===== src/rtl/nat_tuple_issuer.sv =====
// nat_tuple_issuer: parses IPv4/L4 headers into a 5-tuple lookup and reports a per-packet result
module nat_tuple_issuer #(
  parameter int TIMEOUT_CYCLES = 64
) (
  input  logic         clk,
  input  logic         reset,
  input  logic [31:0]  in_data,
  input  logic         in_valid,
  input  logic         in_last,
  output logic         in_ready,
  output logic [127:0] tuple_data,
  output logic         tuple_valid,
  input  logic [15:0]  conn_data,
  input  logic         conn_valid,
  output logic [15:0]  res_port,
  output logic [1:0]   res_status,
  output logic         res_valid,
  output logic [15:0]  pkt_count,
  output logic [15:0]  drop_count
);
  localparam int CW = $clog2(TIMEOUT_CYCLES) + 1;
  typedef enum logic [2:0] {IDLE, HDR, DRAIN, LOOKUP, RESULT} state_t;
  state_t state, state_nx;
  logic [3:0] w, version, ihl;
  logic [7:0] protocol;
  logic [31:0] src_ip, dst_ip;
  logic [15:0] src_port, dst_port, port_nx;
  logic [CW-1:0] cnt;
  logic [1:0] status_nx;
  logic acc, hdr_ok, l4, timeout, res_ld, drop_inc;
  assign in_ready = reset && (state == IDLE || state == HDR || state == DRAIN);
  assign acc = in_valid && in_ready;
  assign hdr_ok = state != IDLE && version == 4'd4 && ihl >= 4'd5 && w >= ihl;
  assign l4 = protocol == 8'd6 || protocol == 8'd17;
  assign timeout = cnt == CW'(TIMEOUT_CYCLES - 1);
  assign tuple_valid = state == LOOKUP;
  assign res_valid = state == RESULT;
  assign tuple_data = {24'h0, src_ip, dst_ip, src_port[7:0], src_port[15:8],
                       dst_port[7:0], dst_port[15:8], protocol};
  // next state plus the result/drop decision taken on the edge that enters RESULT
  always_comb begin
    state_nx = state;
    res_ld = 1'b0;
    port_nx = 16'h0;
    status_nx = 2'd0;
    drop_inc = 1'b0;
    case (state)
      IDLE: if (acc) begin
        state_nx = in_last ? RESULT : HDR;
        res_ld = in_last;
        status_nx = 2'd3;
        drop_inc = in_last;
      end
      HDR, DRAIN: if (acc && in_last) begin
        state_nx = (hdr_ok && l4) ? LOOKUP : RESULT;
        res_ld = !(hdr_ok && l4);
        status_nx = hdr_ok ? 2'd2 : 2'd3;
        drop_inc = !hdr_ok;
      end else if (acc && state == HDR && w == ihl) begin
        state_nx = DRAIN;
      end
      LOOKUP: if (conn_valid || timeout) begin
        state_nx = RESULT;
        res_ld = 1'b1;
        port_nx = conn_valid ? conn_data : 16'h0;
        status_nx = conn_valid ? 2'd0 : 2'd1;
        drop_inc = !conn_valid;
      end
      RESULT: state_nx = IDLE;
      default: state_nx = IDLE;
    endcase
  end
  // state register
  always_ff @(posedge clk or negedge reset) begin
    if (!reset) state <= IDLE;
    else state <= state_nx;
  end
  // word index (restarts after the last word) and lookup cycle counter
  always_ff @(posedge clk or negedge reset) begin
    if (!reset) begin
      w <= 4'd0;
      cnt <= '0;
    end else begin
      if (acc) w <= in_last ? 4'd0 : (w == 4'd15 ? w : w + 4'd1);
      cnt <= state == LOOKUP ? cnt + 1'b1 : '0;
    end
  end
  // header field capture; HDR-only so a saturated index cannot recapture payload
  always_ff @(posedge clk or negedge reset) begin
    if (!reset) begin
      {version, ihl, protocol, src_ip, dst_ip, src_port, dst_port} <= '0;
    end else if (acc) begin
      if (state == IDLE) {version, ihl} <= in_data[31:24];
      if (state == HDR && w == 4'd2) protocol <= in_data[23:16];
      if (state == HDR && w == 4'd3) src_ip <= in_data;
      if (state == HDR && w == 4'd4) dst_ip <= in_data;
      if (state == HDR && w == ihl) {src_port, dst_port} <= in_data;
    end
  end
  // result registers and saturating packet/drop counters
  always_ff @(posedge clk or negedge reset) begin
    if (!reset) begin
      res_port <= 16'h0;
      res_status <= 2'd0;
      pkt_count <= 16'h0;
      drop_count <= 16'h0;
    end else begin
      if (res_ld) {res_port, res_status} <= {port_nx, status_nx};
      if (acc && in_last) pkt_count <= pkt_count + {15'd0, pkt_count != 16'hFFFF};
      if (drop_inc) drop_count <= drop_count + {15'd0, drop_count != 16'hFFFF};
    end
  end
endmodule


===== config.mk =====
export PLATFORM = asap7
export DESIGN_NAME = nat_tuple_issuer
export DESIGN_NICKNAME = d
export VERILOG_FILES = /design/src/rtl/nat_tuple_issuer.sv
export SDC_FILE = /design/constraint.sdc
export NUM_CORES = 1
export LEC_CHECK = 0
export BUFFER_PORTS_ARGS = -buffer_cell BUFx2_ASAP7_75t_R
export CAP_MARGIN = 20
export CORE_MARGIN = 1
export CORE_UTILIZATION = 34
export CORNER = BC
export DETAILED_ROUTE_END_ITERATION = 12
export SYNTH_ARGS = -nofsm -noshare
export SYNTH_HDL_FRONTEND = slang
export SYNTH_SLANG_ARGS = --single-unit

===== constraint.sdc =====
# times in ps, capacitances in fF
create_clock -name clk -period 238 [get_ports clk]
set_clock_uncertainty 10 [all_clocks]
set_input_delay 23.8 -clock clk [delete_from_list [all_inputs] [get_ports clk]]
set_output_delay 23.8 -clock clk [all_outputs]
set_load 1 [all_outputs]

* Yosys cells after proc, flatten, opt, wreduce, memory -nomap -nowiden
Cells that the tools add are included.
** Word-level totals
- Register bits after elaboration :: 176
- Input bits :: 53
- Output and inout port bits :: 181
- Logic and storage cells :: 95
** Cells by class
- Add/subtract/negate cells :: 4
- Magnitude comparators :: 2
- Equality and inequality tests :: 19
- Mux-type cells :: 26
- Reduce and logical (&&, ||, !) cells :: 30
** Operator list (number)
- 16-bit two-way mux :: 3
- 16-bit by 1-bit adder with 16-bit output :: 2
- 16-bit inequality test (second input constant) :: 2
- 3-bit two-way mux :: 6
- 1-bit logical AND :: 13
- 2-bit AND reduction :: 6
- 3-bit one-hot mux with 3 select lines :: 1
- 4-bit by 2-bit equality test with 1-bit output (second input constant) :: 2
- 4-bit by 3-bit equality test with 1-bit output (second input constant) :: 2
- 8-bit by 3-bit equality test with 1-bit output (second input constant) :: 1
- 8-bit by 5-bit equality test with 1-bit output (second input constant) :: 1
- 1-bit two-way mux :: 8
- 4-bit two-way mux :: 2
- 7-bit by 1-bit adder with 7-bit output (second input constant) :: 1
- 7-bit by 6-bit equality test with 1-bit output (second input constant) :: 1
- 7-bit two-way mux :: 1
- 3-bit by 2-bit equality test with 1-bit output (second input constant) :: 2
- 1-bit one-hot mux with 3 select lines :: 2
- 2-bit one-hot mux with 3 select lines :: 1
- 4-bit by 1-bit adder with 4-bit output (second input constant) :: 1
- 4-bit equality test :: 1
- 4-bit equality test (second input constant) :: 1
- 4-bit by 3-bit greater-or-equal comparator with 1-bit output (second input constant) :: 1
- 4-bit greater-or-equal comparator :: 1
- other kinds (12) :: 19

* Logic depth before layout (Yosys ltp)
Gate-level depths: netlist of the first run.
- Word-level depth :: 10
- Gate-level depth with buffers :: 10
- Gate-level depth less buffers :: 7

* Least setup slack after synthesis of the first run
Ideal clock, no wire load.
- Path type :: register -> register
- Start :: register cnt[0]
- End :: register drop_count[13]
- Setup time :: 15.3 ps
- Data arrival time :: 249.8 ps
- Required time :: 212.7 ps
- Slack :: -37.1 ps
- Cell stages (with the launch flop) :: 9
- Path buffers :: 1
- Clock period less this slack :: 275.1 ps
- Cell sequence :: DFFASRHQNx1 -> OR5x1 -> OR3x1 -> OR3x1 -> AO32x1 -> OA21x2 -> BUFx6f -> OR4x1 -> XNOR2x1
** On the way
- Cells in the longest elaborated chain, start to end :: 4
** RTL lines
- from (decl) :: line 28 : logic [CW-1:0] cnt;
- from (signal assigned) :: line 85 : cnt <= state == LOOKUP ? cnt + 1'b1 : '0;
- 7-bit by 6-bit equality test with 1-bit output :: line 35 : assign timeout = cnt == CW'(TIMEOUT_CYCLES - 1);
- 1-bit logical OR :: line 62 : LOOKUP: if (conn_valid || timeout) begin
- 1-bit two-way mux :: line 62
- 1-bit one-hot mux with 3 select lines :: line 47 : case (state)
- to (signal assigned) :: line 110 : if (drop_inc) drop_count <= drop_count + {15'd0, drop_count != 16'hFFFF};
- to (decl) :: line 19 : output logic [15:0] drop_count
Every way passes these cells.
A chain may end at the register's enable or synchronous reset.

* Worst setup path in the final report of the first run
- Start :: register cnt[4]
- End :: register drop_count[10]
Same word-level chain as after synthesis.

==> key figures, run 1 <==
Clocking
  • Num CTS Buffers: 17
  • Worst-skew pair later-pin latency: approximately 64 ps
  • CTS max path bufs: 2
  • Clock Sinks: about 180
  • Root Buffer Master: BUFx4
  • Clk pin slew, worst setup/hold paths: around 13 ps
  • Number of H-tree levels: 4
  • CTS tree: done

STA
  • Worst-Margin Slew: about 240 ps
  • Final hold slack: between 3 and 4 ps
  • Setup violators final: between 40 and 50
  • Pins Over Slew Limit: 0
  • Final period utilization: 1.10
  • Slew headroom: 0.254
  • Final WS setup: -24.2 ps
  • Max Freq: between 3000 and 4000 MHz
  • Min cycle time layout: 262 ps
  • RSZ-0062 raised after global routing: yes
  • Final hold violations: 0

Critical path
  • Worst reg2reg path depth: 7
  • CP top delay family: simple AND/OR/NAND/NOR gates
  • Worst Path Arrival: around 300 ps
  • CP Cell Sequence: OR5x1 -> OR3x1 -> OR3x1 -> AO32x1 -> OA21x2 -> OR5x1 -> XNOR2x2
  • Reg-to-reg setup timing slack: -24 ps
  • Critical Path Source Type: flip-flop
  • Worst setup path category: flip-flop to flip-flop
  • Crit end category: flip-flop
  • Crit Path Max Fanout: 7
  • Required time worst endpoint: roughly 280 ps
  • WP buf/inv: 0
  • CP max stage cell: DFFASRHQNx1
  • Worst path depth: 7
  • Max incr delay on CP: 43 ps

Floorplan
  • Die W: 20.7 um
  • Core box area: roughly 340 um^2
  • IO Pins: approximately 230
  • Initial core utilization: 0.347
  • Die area: around 430 um^2
  • Row count: 68
  • Die height: 20.7 um

Synthesis
  • Post-Syn Area per Cell: 0.146 um^2
  • Synth top cells by count: 176 x DFFASRHQNx1, 170 x INVx1, 90 x NOR2x1
  • Synth Cell Area: roughly 120 um^2
  • Yosys warns: 1
  • Top-area cell type share of the netlist area: 0.562
  • Area leader, netlist: DFFASRHQNx1
  • Top cells by area, synth: DFFASRHQNx1 56%, NOR2x1 6.6%, AO21x1 6.3%
  • Sequential share of the synthesized area: 0.562
  • Distinct cell type count after synthesis: 30
  • Mapped Cells: 816
  • Synth async-reset ratio: 1.00
  • Ys flop type: DFFASRHQNx1
  • Most frequent cell after synthesis: DFFASRHQNx1
  • Seq cells post-synth: between 150 and 200

Route
  • WL final: about 3000 um
  • Wire length per cell: between 1.5 and 2 um
  • Antenna violation net count after detailed routing: 0
  • Drt pass-1 iters: 4
  • DR WL M3: 1520 um
  • M4 WL post-DR: about 250 um
  • Wl on M2: 1100 um
  • Vias: roughly 10000
  • Remaining DRCs: 0
  • Via density: just under 6
  • 1st-iter DRT viols: approximately 170

Place
  • Placed insts: between 1000 and 1500
  • I/O Buffers: approximately 210
  • Global placement routability congestion: approximately 0.55
  • Final HPWL from detailed placement: about 2000 um

GRT
  • First-pass GRT wire length: ~4700 um
  • Number of global-route vias before repair: approximately 9300
  • GR Overflow Total: 0
  • Total GRT Usage: 0.0852
  • Largest net degree at the start of global routing: 91

Finish
  • Reg area: between 60 and 70 um^2
  • NumNets Final: between 1500 and 2000
  • Area Overhead vs Synth: 51.4%
  • # diodes: 0
  • Share of cells above drive strength 1: 0.468
  • Final cell count without fillers: about 1700
  • Multi-input gate area: 42.5 um^2
  • Fillcell total: approximately 1800

Power
  • PD cells: 26700 nW/um^2
  • Leakage power: about 110 nW
  • VDD IR max: just under 8 mV

Run status
  • Failing checks: negative setup slack
  • Status: finished, violations left

Min path
  • Hold Path Depth: 5
  • Hold Crit Class: primary input to flip-flop

Run
  • MaxCap Viol Count: 0
## power breakdown
group	internal, mW	total, mW	switching, mW
combinational	1.19	2.05	0.864
sequential	1.57	1.84	0.267
clock	0.497	0.921	0.424
## state kept, by name (all words and copies together) (netlist names)
signal      cells
res_status      2
cnt             7
drop_count     16
version         4
src_ip         32
pkt_count      16
dst_port       16
protocol        8
w               4
dst_ip         32
ihl             4
src_port       16
state           3
res_port       16
## kinds of logic (layout without fill, tap and decap cells)
group                     after synthesis  after routing  share of synthesized area
DFF                                   176            176                      0.562
other                                   2            200                   0.000737
AOI/OAI and AO/OA                     169            170                      0.141
buffers and inverters                 229            750                     0.0996
and+or+nand+nor                       215            215                      0.163
xor gates and xnor gates               25             25                     0.0341
## metal layers
| layer | vias to the layer above | track usage | part of all wire |
|---|---|---|---|
| M7 | - | 0 | 0 |
| M6 | 0 | 0 | 0 |
| M5 | 0 | 0.0336 | 0.050 |
| M4 | 166 | 0.0239 | 0.082 |
| M3 | 591 | 0.175 | 0.50 |
| M2 | 5446 | 0.184 | 0.36 |
| M1 | 3753 | - | - |
## repair_timing
item	CTS	global route
setup buffers	26	23
resized for setup	37	37
endpoints found under the hold margin	219	5
hold buffers	199	2
pin swaps	12	19
gates cloned	7	4
setup endpoints to repair	57	90
## cell usage in the layout (no fill, tap or decap), types with 3 or more instances in the layout
cell type / count
AND4x1: 5
AND3x1: 7
BUFx10: 16
OR3x1: 26
NAND2x1: 8
XNOR2x1: 3
BUFx2: 412
OAI21x1: 8
AND2x2: 15
BUFx12f: 9
XNOR2x2: 19
DFFASRHQNx1: 176
BUFx3: 97
INVx2: 5
TIELOx1: 24
OR4x1: 12
AO21x1: 86
OA21x2: 46
NOR2x1: 89
XOR2x2: 3
TIEHIx1: 176
INVx1: 164
OR5x1: 7
BUFx6f: 30
NAND2x2: 34
OA211x2: 3
AO32x1: 18
INVx4: 3
INVx3: 5
BUFx4f: 3
OR2x2: 5
## worst reg2reg max path: stages, from the launching register on
cell,delay (ps)
DFFASRHQNx1,43
OR5x1,37
OR3x1,25
OR3x1,23
AO32x1,24
OA21x2,26
OR5x1,37
XNOR2x2,21
## final timing paths
kind / startpoint / end
max: cnt[4]$_DFF_PN0_ / drop_count[10]$_DFFE_PN0P_
min: in_data[17] / dst_ip[17]$_DFFE_PN0P_
max reg2reg: cnt[4]$_DFF_PN0_ / drop_count[10]$_DFFE_PN0P_
min reg2reg: res_status[0]$_DFFE_PN0P_ / res_status[0]$_DFFE_PN0P_
max in group asynchronous: reset / drop_count[5]$_DFFE_PN0P_
min in group asynchronous: reset / dst_ip[5]$_DFFE_PN0P_
## per-stage QoR
step                      worst slack, ps  setup TNS [ps]  cell area (um^2)  power, mW   util
after floorplan                     -35.8            -667               130       2.99      -
after global placement              -25.1            -323               152       3.64  0.445
after detailed placement            -26.0            -416               152       3.66  0.445
after CTS                           -22.3            -503               176       4.78  0.514
after global routing                -27.9            -655               180       4.97  0.526
final                               -24.2            -386               180       4.81  0.526
## final cells by class
class,instances,share of cell area
repair buffers,549,0.253
clock inverters,8,0.00365
flip-flops and latches,176,0.371
tie cells,200,0.0487
multi-input cells,410,0.236
well taps,136,0.0221
clock buffers,23,0.0232
inverters,170,0.0419
(Power assumes the default switching activity.)
==> inputs of run 2 (changes only) <==
--- a/constraint.sdc
+++ b/constraint.sdc
@@ -4,3 +4,3 @@
 set_input_delay 23.8 -clock clk [delete_from_list [all_inputs] [get_ports clk]]
 set_output_delay 23.8 -clock clk [all_outputs]
-set_load 1 [all_outputs]
+set_load 2 [all_outputs]
==> key figures, run 2 (synthesis gave the netlist of run 1 again) <==
Run status
  • Status: finished, violations left
  • Failing checks: negative setup slack

Critical path
  • Critical Path Source Type: flip-flop
  • CP top delay family: simple AND/OR/NAND/NOR gates
  • Worst Path Arrival: around 300 ps
  • Worst setup path category: flip-flop to flip-flop
  • RR Endpoint: drop_count[14]$_DFFE_PN0P_
  • Max incr delay on CP: between 40 and 50 ps
  • Crit end category: flip-flop
  • Worst reg2reg path depth: 7
  • Reg-to-reg setup timing slack: -25 ps
  • WP buf/inv: 0
  • CP max stage cell: DFFASRHQNx1
  • R2R Path Start: cnt[1]$_DFF_PN0_
  • Crit Path Max Fanout: 7
  • Required time worst endpoint: roughly 280 ps
  • CP Cell Sequence: OR5x1 -> OR3x1 -> OR3x1 -> AO32x1 -> OA21x2 -> OR5x1 -> XNOR2x2

STA
  • Pins Over Slew Limit: 0
  • Final hold violations: 0
  • Final period utilization: 1.11
  • Final WS setup: -25.3 ps
  • Max Freq: roughly 3800 MHz
  • Setup TNS: -860 ps
  • Worst-Margin Slew: around 190 ps
  • RSZ-0062 raised after global routing: yes
  • Setup violators final: 94
  • Min cycle time layout: ~260 ps
  • Slew headroom: 0.405

GRT
  • First-pass GRT wire length: 4650 um
  • GR Overflow Total: 0
  • Number of global-route vias before repair: between 9000 and 10000
  • Total GRT Usage: 0.0847
  • Largest net degree at the start of global routing: 83

Route
  • M4 WL post-DR: ~240 um
  • WL final: around 3000 um
  • Via density: approximately 5.9
  • 1st-iter DRT viols: roughly 220
  • Antenna violation net count after detailed routing: 0
  • Wl on M2: 1100 um
  • Wire length per cell: between 1.5 and 2 um
  • Drt pass-1 iters: 4
  • Vias: ~9800
  • DR WL M3: roughly 1500 um
  • Remaining DRCs: 0

Finish
  • Most common cell after layout, fill and taps aside: BUFx2
  • Reg area: 66.7 um^2
  • NumNets Final: about 1600
  • # diodes: 0
  • Fillcell total: ~1800
  • Area Overhead vs Synth: 52.9%
  • Share of cells above drive strength 1: 0.482
  • Top flop regs: dst_ip: 32 flops, src_ip: 32 flops
  • Most frequent cells in the layout: 403 x BUFx2, 176 x DFFASRHQNx1, 176 x TIEHIx1
  • Multi-input gate area: 44.0 um^2

Place
  • Global placement routability congestion: 0.549
  • I/O Buffers: around 210
  • Final HPWL from detailed placement: around 2000 um
  • Pre-CTS setup slack: -29.1 ps

Clocking
  • CTS max path bufs: 2
  • CTS tree: done
  • Worst-skew pair later-pin latency: about 65 ps
  • Num CTS Buffers: 17
  • Clock Sinks: between 150 and 200
  • Clk pin slew, worst setup/hold paths: around 16 ps
  • Number of H-tree levels: 4
  • Root Buffer Master: BUFx4

Floorplan
  • IO Pins: between 200 and 250
  • Die height: slightly above 20 um
  • Row count: just under 70
  • Initial core utilization: 0.347
  • Core box area: 342 um^2
  • Die W: 20.7 um
  • Die area: approximately 430 um^2

Min path
  • Hold Crit Class: primary input to asynchronous set/reset pin

Run
  • MaxCap Viol Count: 0

Power
  • VDD IR max: a little under 8 mV
  • PD cells: approximately 28000 nW/um^2
  • Leakage power: approximately 110 nW
[run 2: how the worst max path moves through the flow]
stage / from / depth (start not counted) / slack, ps / endpoint
floorplan: cnt[0]$_DFF_PN0_ / 8 / -36 / drop_count[13]$_DFFE_PN0P_
global route: cnt[4]$_DFF_PN0_ / 7 / -28 / drop_count[10]$_DFFE_PN0P_
global placement: cnt[4]$_DFF_PN0_ / 7 / -27 / drop_count[14]$_DFFE_PN0P_
CTS: cnt[1]$_DFF_PN0_ / 7 / -23 / drop_count[14]$_DFFE_PN0P_
detailed placement: cnt[4]$_DFF_PN0_ / 7 / -29 / drop_count[10]$_DFFE_PN0P_
finish: cnt[1]$_DFF_PN0_ / 7 / -25 / drop_count[14]$_DFFE_PN0P_
[run 2: worst register-to-register path, stage delays in order (launching register included)]
cell         delay [ps]
DFFASRHQNx1          43
OR5x1                37
OR3x1                25
OR3x1                24
AO32x1               25
OA21x2               26
OR5x1                35
XNOR2x2              21
[run 2: metrics by stage]
stage | power, mW | hold WS, ps | utilization | instance area [um^2] | std cells
floorplan | 3.10 | -3.10 | - | 130 | 1014
global placement | 3.77 | 27.6 | 0.445 | 152 | 1385
detailed placement | 3.78 | 27.2 | 0.445 | 152 | 1385
CTS | 4.97 | 0.0349 | 0.518 | 177 | 1644
global route | 5.17 | 0.0164 | 0.531 | 182 | 1665
finish | 5.01 | 1.26 | 0.531 | 182 | 1665
[run 2: layout make-up]
class,count,area share
Clock buffer,22,0.0240
Clock inverter,9,0.00466
Inverter,170,0.0415
Multi-Input combinational cell,410,0.242
Sequential cell,176,0.367
Tap cell,136,0.0218
Tie cell,200,0.0482
Timing Repair Buffer,542,0.250
[run 2: repair_timing]
item / CTS / global route
setup endpoints to repair: 65 / 123
hold buffers: 197 / 14
gates resized for setup: 44 / 59
endpoints found under the hold margin: 228 / 13
pin swaps: 19 / 53
setup buffers: 23 / 14
gates cloned: 8 / 6
[run 2: power breakdown]
group | switching, mW | internal [mW] | leakage (nW)
Sequential | 0.287 | 1.57 | 21.5
Clock | 0.442 | 0.535 | 4.77
Combinational | 0.977 | 1.20 | 86.9
Total | 1.71 | 3.30 | 113
[run 2: layer usage]
metal / vias to the layer above / track usage / part of all wire
M7: - / 0 / 0
M6: 0 / 0 / 0
M5: 0 / 0.0316 / 0.051
M4: 168 / 0.0271 / 0.077
M3: 503 / 0.174 / 0.51
M2: 5343 / 0.182 / 0.36
M1: 3739 / - / -
==> inputs of run 3 (changes only) <==
Settings changed: ABC_AREA from default to 1.
==> key figures, run 3 <==
Critical path
  • CP max stage cell: DFFASRHQNx1
  • Worst reg2reg path depth: 8
  • Crit Path Max Fanout: 16
  • CP Cell Sequence: OAI21x1 -> NOR3x2 -> BUFx3 -> INVx3 -> NOR3x2 -> NOR2x1 -> AO21x1 -> BUFx2
  • Max incr delay on CP: between 40 and 50 ps
  • CP top delay family: simple AND/OR/NAND/NOR gates
  • WP buf/inv: 3
  • Crit end category: flip-flop
  • Most common cell on crit path: NOR3x2
  • Critical Path Source Type: flip-flop
  • Worst Path Arrival: about 270 ps
  • RR Endpoint: protocol[2]$_DFFE_PN0P_
  • Worst setup path category: flip-flop to flip-flop
  • R2R Path Start: state[0]$_DFFE_PN0P_
  • Reg-to-reg setup timing slack: between 8 and 9 ps
  • Required time worst endpoint: between 200 and 300 ps

Finish
  • # diodes: 0
  • NumNets Final: 1615
  • Most common cell after layout, fill and taps aside: BUFx2
  • Most frequent cells in the layout: 414 x BUFx2, 192 x INVx1, 176 x DFFASRHQNx1, 176 x TIEHIx1, 124 x NOR2x1
  • Top flop regs: dst_ip: 32 flops, src_ip: 32 flops
  • Share of cells above drive strength 1: 0.361
  • Area Overhead vs Synth: 37.9%
  • Final cell count without fillers: 1718

GRT
  • First-pass GRT wire length: approximately 4800 um
  • GR Overflow Total: 0
  • Number of global-route vias before repair: 9694
  • Largest net degree at the start of global routing: 101
  • Total GRT Usage: 0.0804

STA
  • RSZ-0062 raised after global routing: yes
  • Slew headroom: 0.312
  • Setup violators final: 0
  • Pins Over Slew Limit: 0
  • Final hold violations: 0
  • Min cycle time layout: around 230 ps
  • Final hold slack: between 3 and 4 ps
  • Max Freq: between 4000 and 5000 MHz
  • Worst-Margin Slew: 220 ps
  • Final period utilization: 0.965

Synthesis
  • Post-Syn Area per Cell: 0.141 um^2
  • Seq cells post-synth: ~180
  • Most frequent cell after synthesis: INVx1
  • Ys flop type: DFFASRHQNx1
  • Synth async-reset ratio: 1.00
  • Distinct cell type count after synthesis: 33
  • Top cells by area, synth: DFFASRHQNx1 51%, NOR2x1 8.3%, NAND2x1 7.4%
  • Sequential share of the synthesized area: 0.508
  • Mapped Cells: a little over 900
  • Area leader, netlist: DFFASRHQNx1
  • Synth Cell Area: approximately 130 um^2
  • Synth top cells by count: 193 x INVx1, 176 x DFFASRHQNx1, 124 x NOR2x1
  • Top-area cell type share of the netlist area: 0.508
  • Yosys warns: 1

Floorplan
  • Die W: approximately 22 um
  • IO Pins: around 230
  • Core box area: 381 um^2
  • Initial core utilization: 0.345
  • Die height: about 22 um
  • Die area: approximately 470 um^2
  • Row count: just over 70

Min path
  • Hold Path Depth: 6
  • Hold Crit Class: primary input to flip-flop
  • WHS Endpoint: pkt_count[0]$_DFFE_PN0P_
  • Min-delay src: in_last

Power
  • PD cells: between 30000 and 40000 nW/um^2
  • VDD IR max: around 7.2 mV
  • Clock power share: 0.172
  • Switching Fraction: 0.375
  • Flop pwr share: 0.391
  • Int Power: ~3.5 mW
  • Leakage power: just under 100 nW
  • Logic pwr share: 0.437
  • Net load switching power: about 2.1 mW

Clocking
  • Num CTS Buffers: 17
  • CTS max path bufs: 2
  • Root Buffer Master: BUFx4
  • Number of H-tree levels: 4
  • Clk pin slew, worst setup/hold paths: 13 ps
  • CTS tree: done
  • Clock Sinks: approximately 180
  • Worst-skew pair later-pin latency: around 66 ps

Route
  • WL final: between 3000 and 4000 um
  • Wire length per cell: around 1.8 um
  • Vias: 9979
  • Antenna violation net count after detailed routing: 0
  • 1st-iter DRT viols: about 180
  • Remaining DRCs: 0
  • Drt pass-1 iters: 4
  • Via density: a little under 6

Place
  • Placed insts: between 1000 and 1500
  • Global placement routability congestion: 0.549
  • Final HPWL from detailed placement: between 2000 and 2500 um
  • I/O Buffers: ~210

Run
  • MaxCap Viol Count: 0

Run status
  • Status: finished clean
## run 3: layer usage
metal / vias to the layer above / global-route usage / wire length [um]
M2: 5467 / 0.174 / 1160
M3: 497 / 0.168 / 1550
M5: 0 / 0.0219 / 124
M6: 0 / 0 / 0
M4: 157 / 0.0299 / 258
M7: - / 0 / 0
M1: 3858 / - / -
## run 3: worst max path at each step
stage	cells past startpoint	start	endpoint	slack [ps]
6_report	8	state[0]$_DFFE_PN0P_	protocol[2]$_DFFE_PN0P_	8
5_1_grt	8	state[0]$_DFFE_PN0P_	drop_count[3]$_DFFE_PN0P_	-4
4_1_cts	8	state[0]$_DFFE_PN0P_	drop_count[14]$_DFFE_PN0P_	2
3_5_place_dp	7	state[0]$_DFFE_PN0P_	dst_port[4]$_DFFE_PN0P_	5
3_3_place_gp	9	state[1]$_DFFE_PN0P_	drop_count[0]$_DFFE_PN0P_	8
2_1_floorplan	8	state[2]$_DFFE_PN0P_	drop_count[11]$_DFFE_PN0P_	11
## run 3: kinds of logic (layout without fill, tap and decap cells)
| family | Yosys count | after routing | synth area share |
|---|---|---|---|
| xor gates and xnor gates | 16 | 16 | 0.0195 |
| buffers and inverters | 253 | 695 | 0.105 |
| DFF | 176 | 176 | 0.508 |
| and+or+nand+nor | 300 | 300 | 0.219 |
| AOI/OAI and AO/OA | 187 | 187 | 0.148 |
| other | 2 | 200 | 0.000666 |
## run 3: worst min-delay path: cells and delay by family
family / cells / cell delay, ps
AO/OA/AOI/OAI: 1 / 6
buffers and inverters: 3 / 41
AND/OR/NAND/NOR: 2 / 17
## run 3: timing repair
action                     4_1_cts  5_1_grt
pin swaps                        1        7
setup endpoints to repair        1       78
gates cloned                     0        2
hold buffers                   204        1
hold endpoints to repair       216        2
gates resized for setup          1       28
setup buffers                    1        9
## run 3: power groups by stage
stage	registers [mW]	clock network, mW	logic, mW
3_3_place_gp	2.24	0	2.34
2_1_floorplan	2.20	0	1.59
6_report	2.21	0.974	2.47
4_1_cts	2.21	0.993	2.45
5_1_grt	2.24	1.02	2.60
3_5_place_dp	2.24	0	2.35
## run 3: layout make-up
cell class                 count  area (um^2)
inverter                     197         8.73
sequential                   176         66.7
timing repair buffer         467         36.0
clock buffer                  22         4.26
clock inverter                 9         1.08
fill                        2001          200
multi-input combinational    503         51.3
tap                          144         4.20
tie                          200         8.75
## run 3: stage by stage
step                      utilization  setup slack (ps)  total power, mW  TNS, ps  cell area [um^2]
after detailed placement        0.416              5.24             4.59        0               159
after floorplan                     -              11.4             3.79        0               140
after global placement          0.416              7.59             4.58        0               159
after global routing            0.475             -3.51             5.87    -18.8               181
after CTS                       0.469              1.78             5.66        0               179
final                           0.475              8.40             5.65        0               181
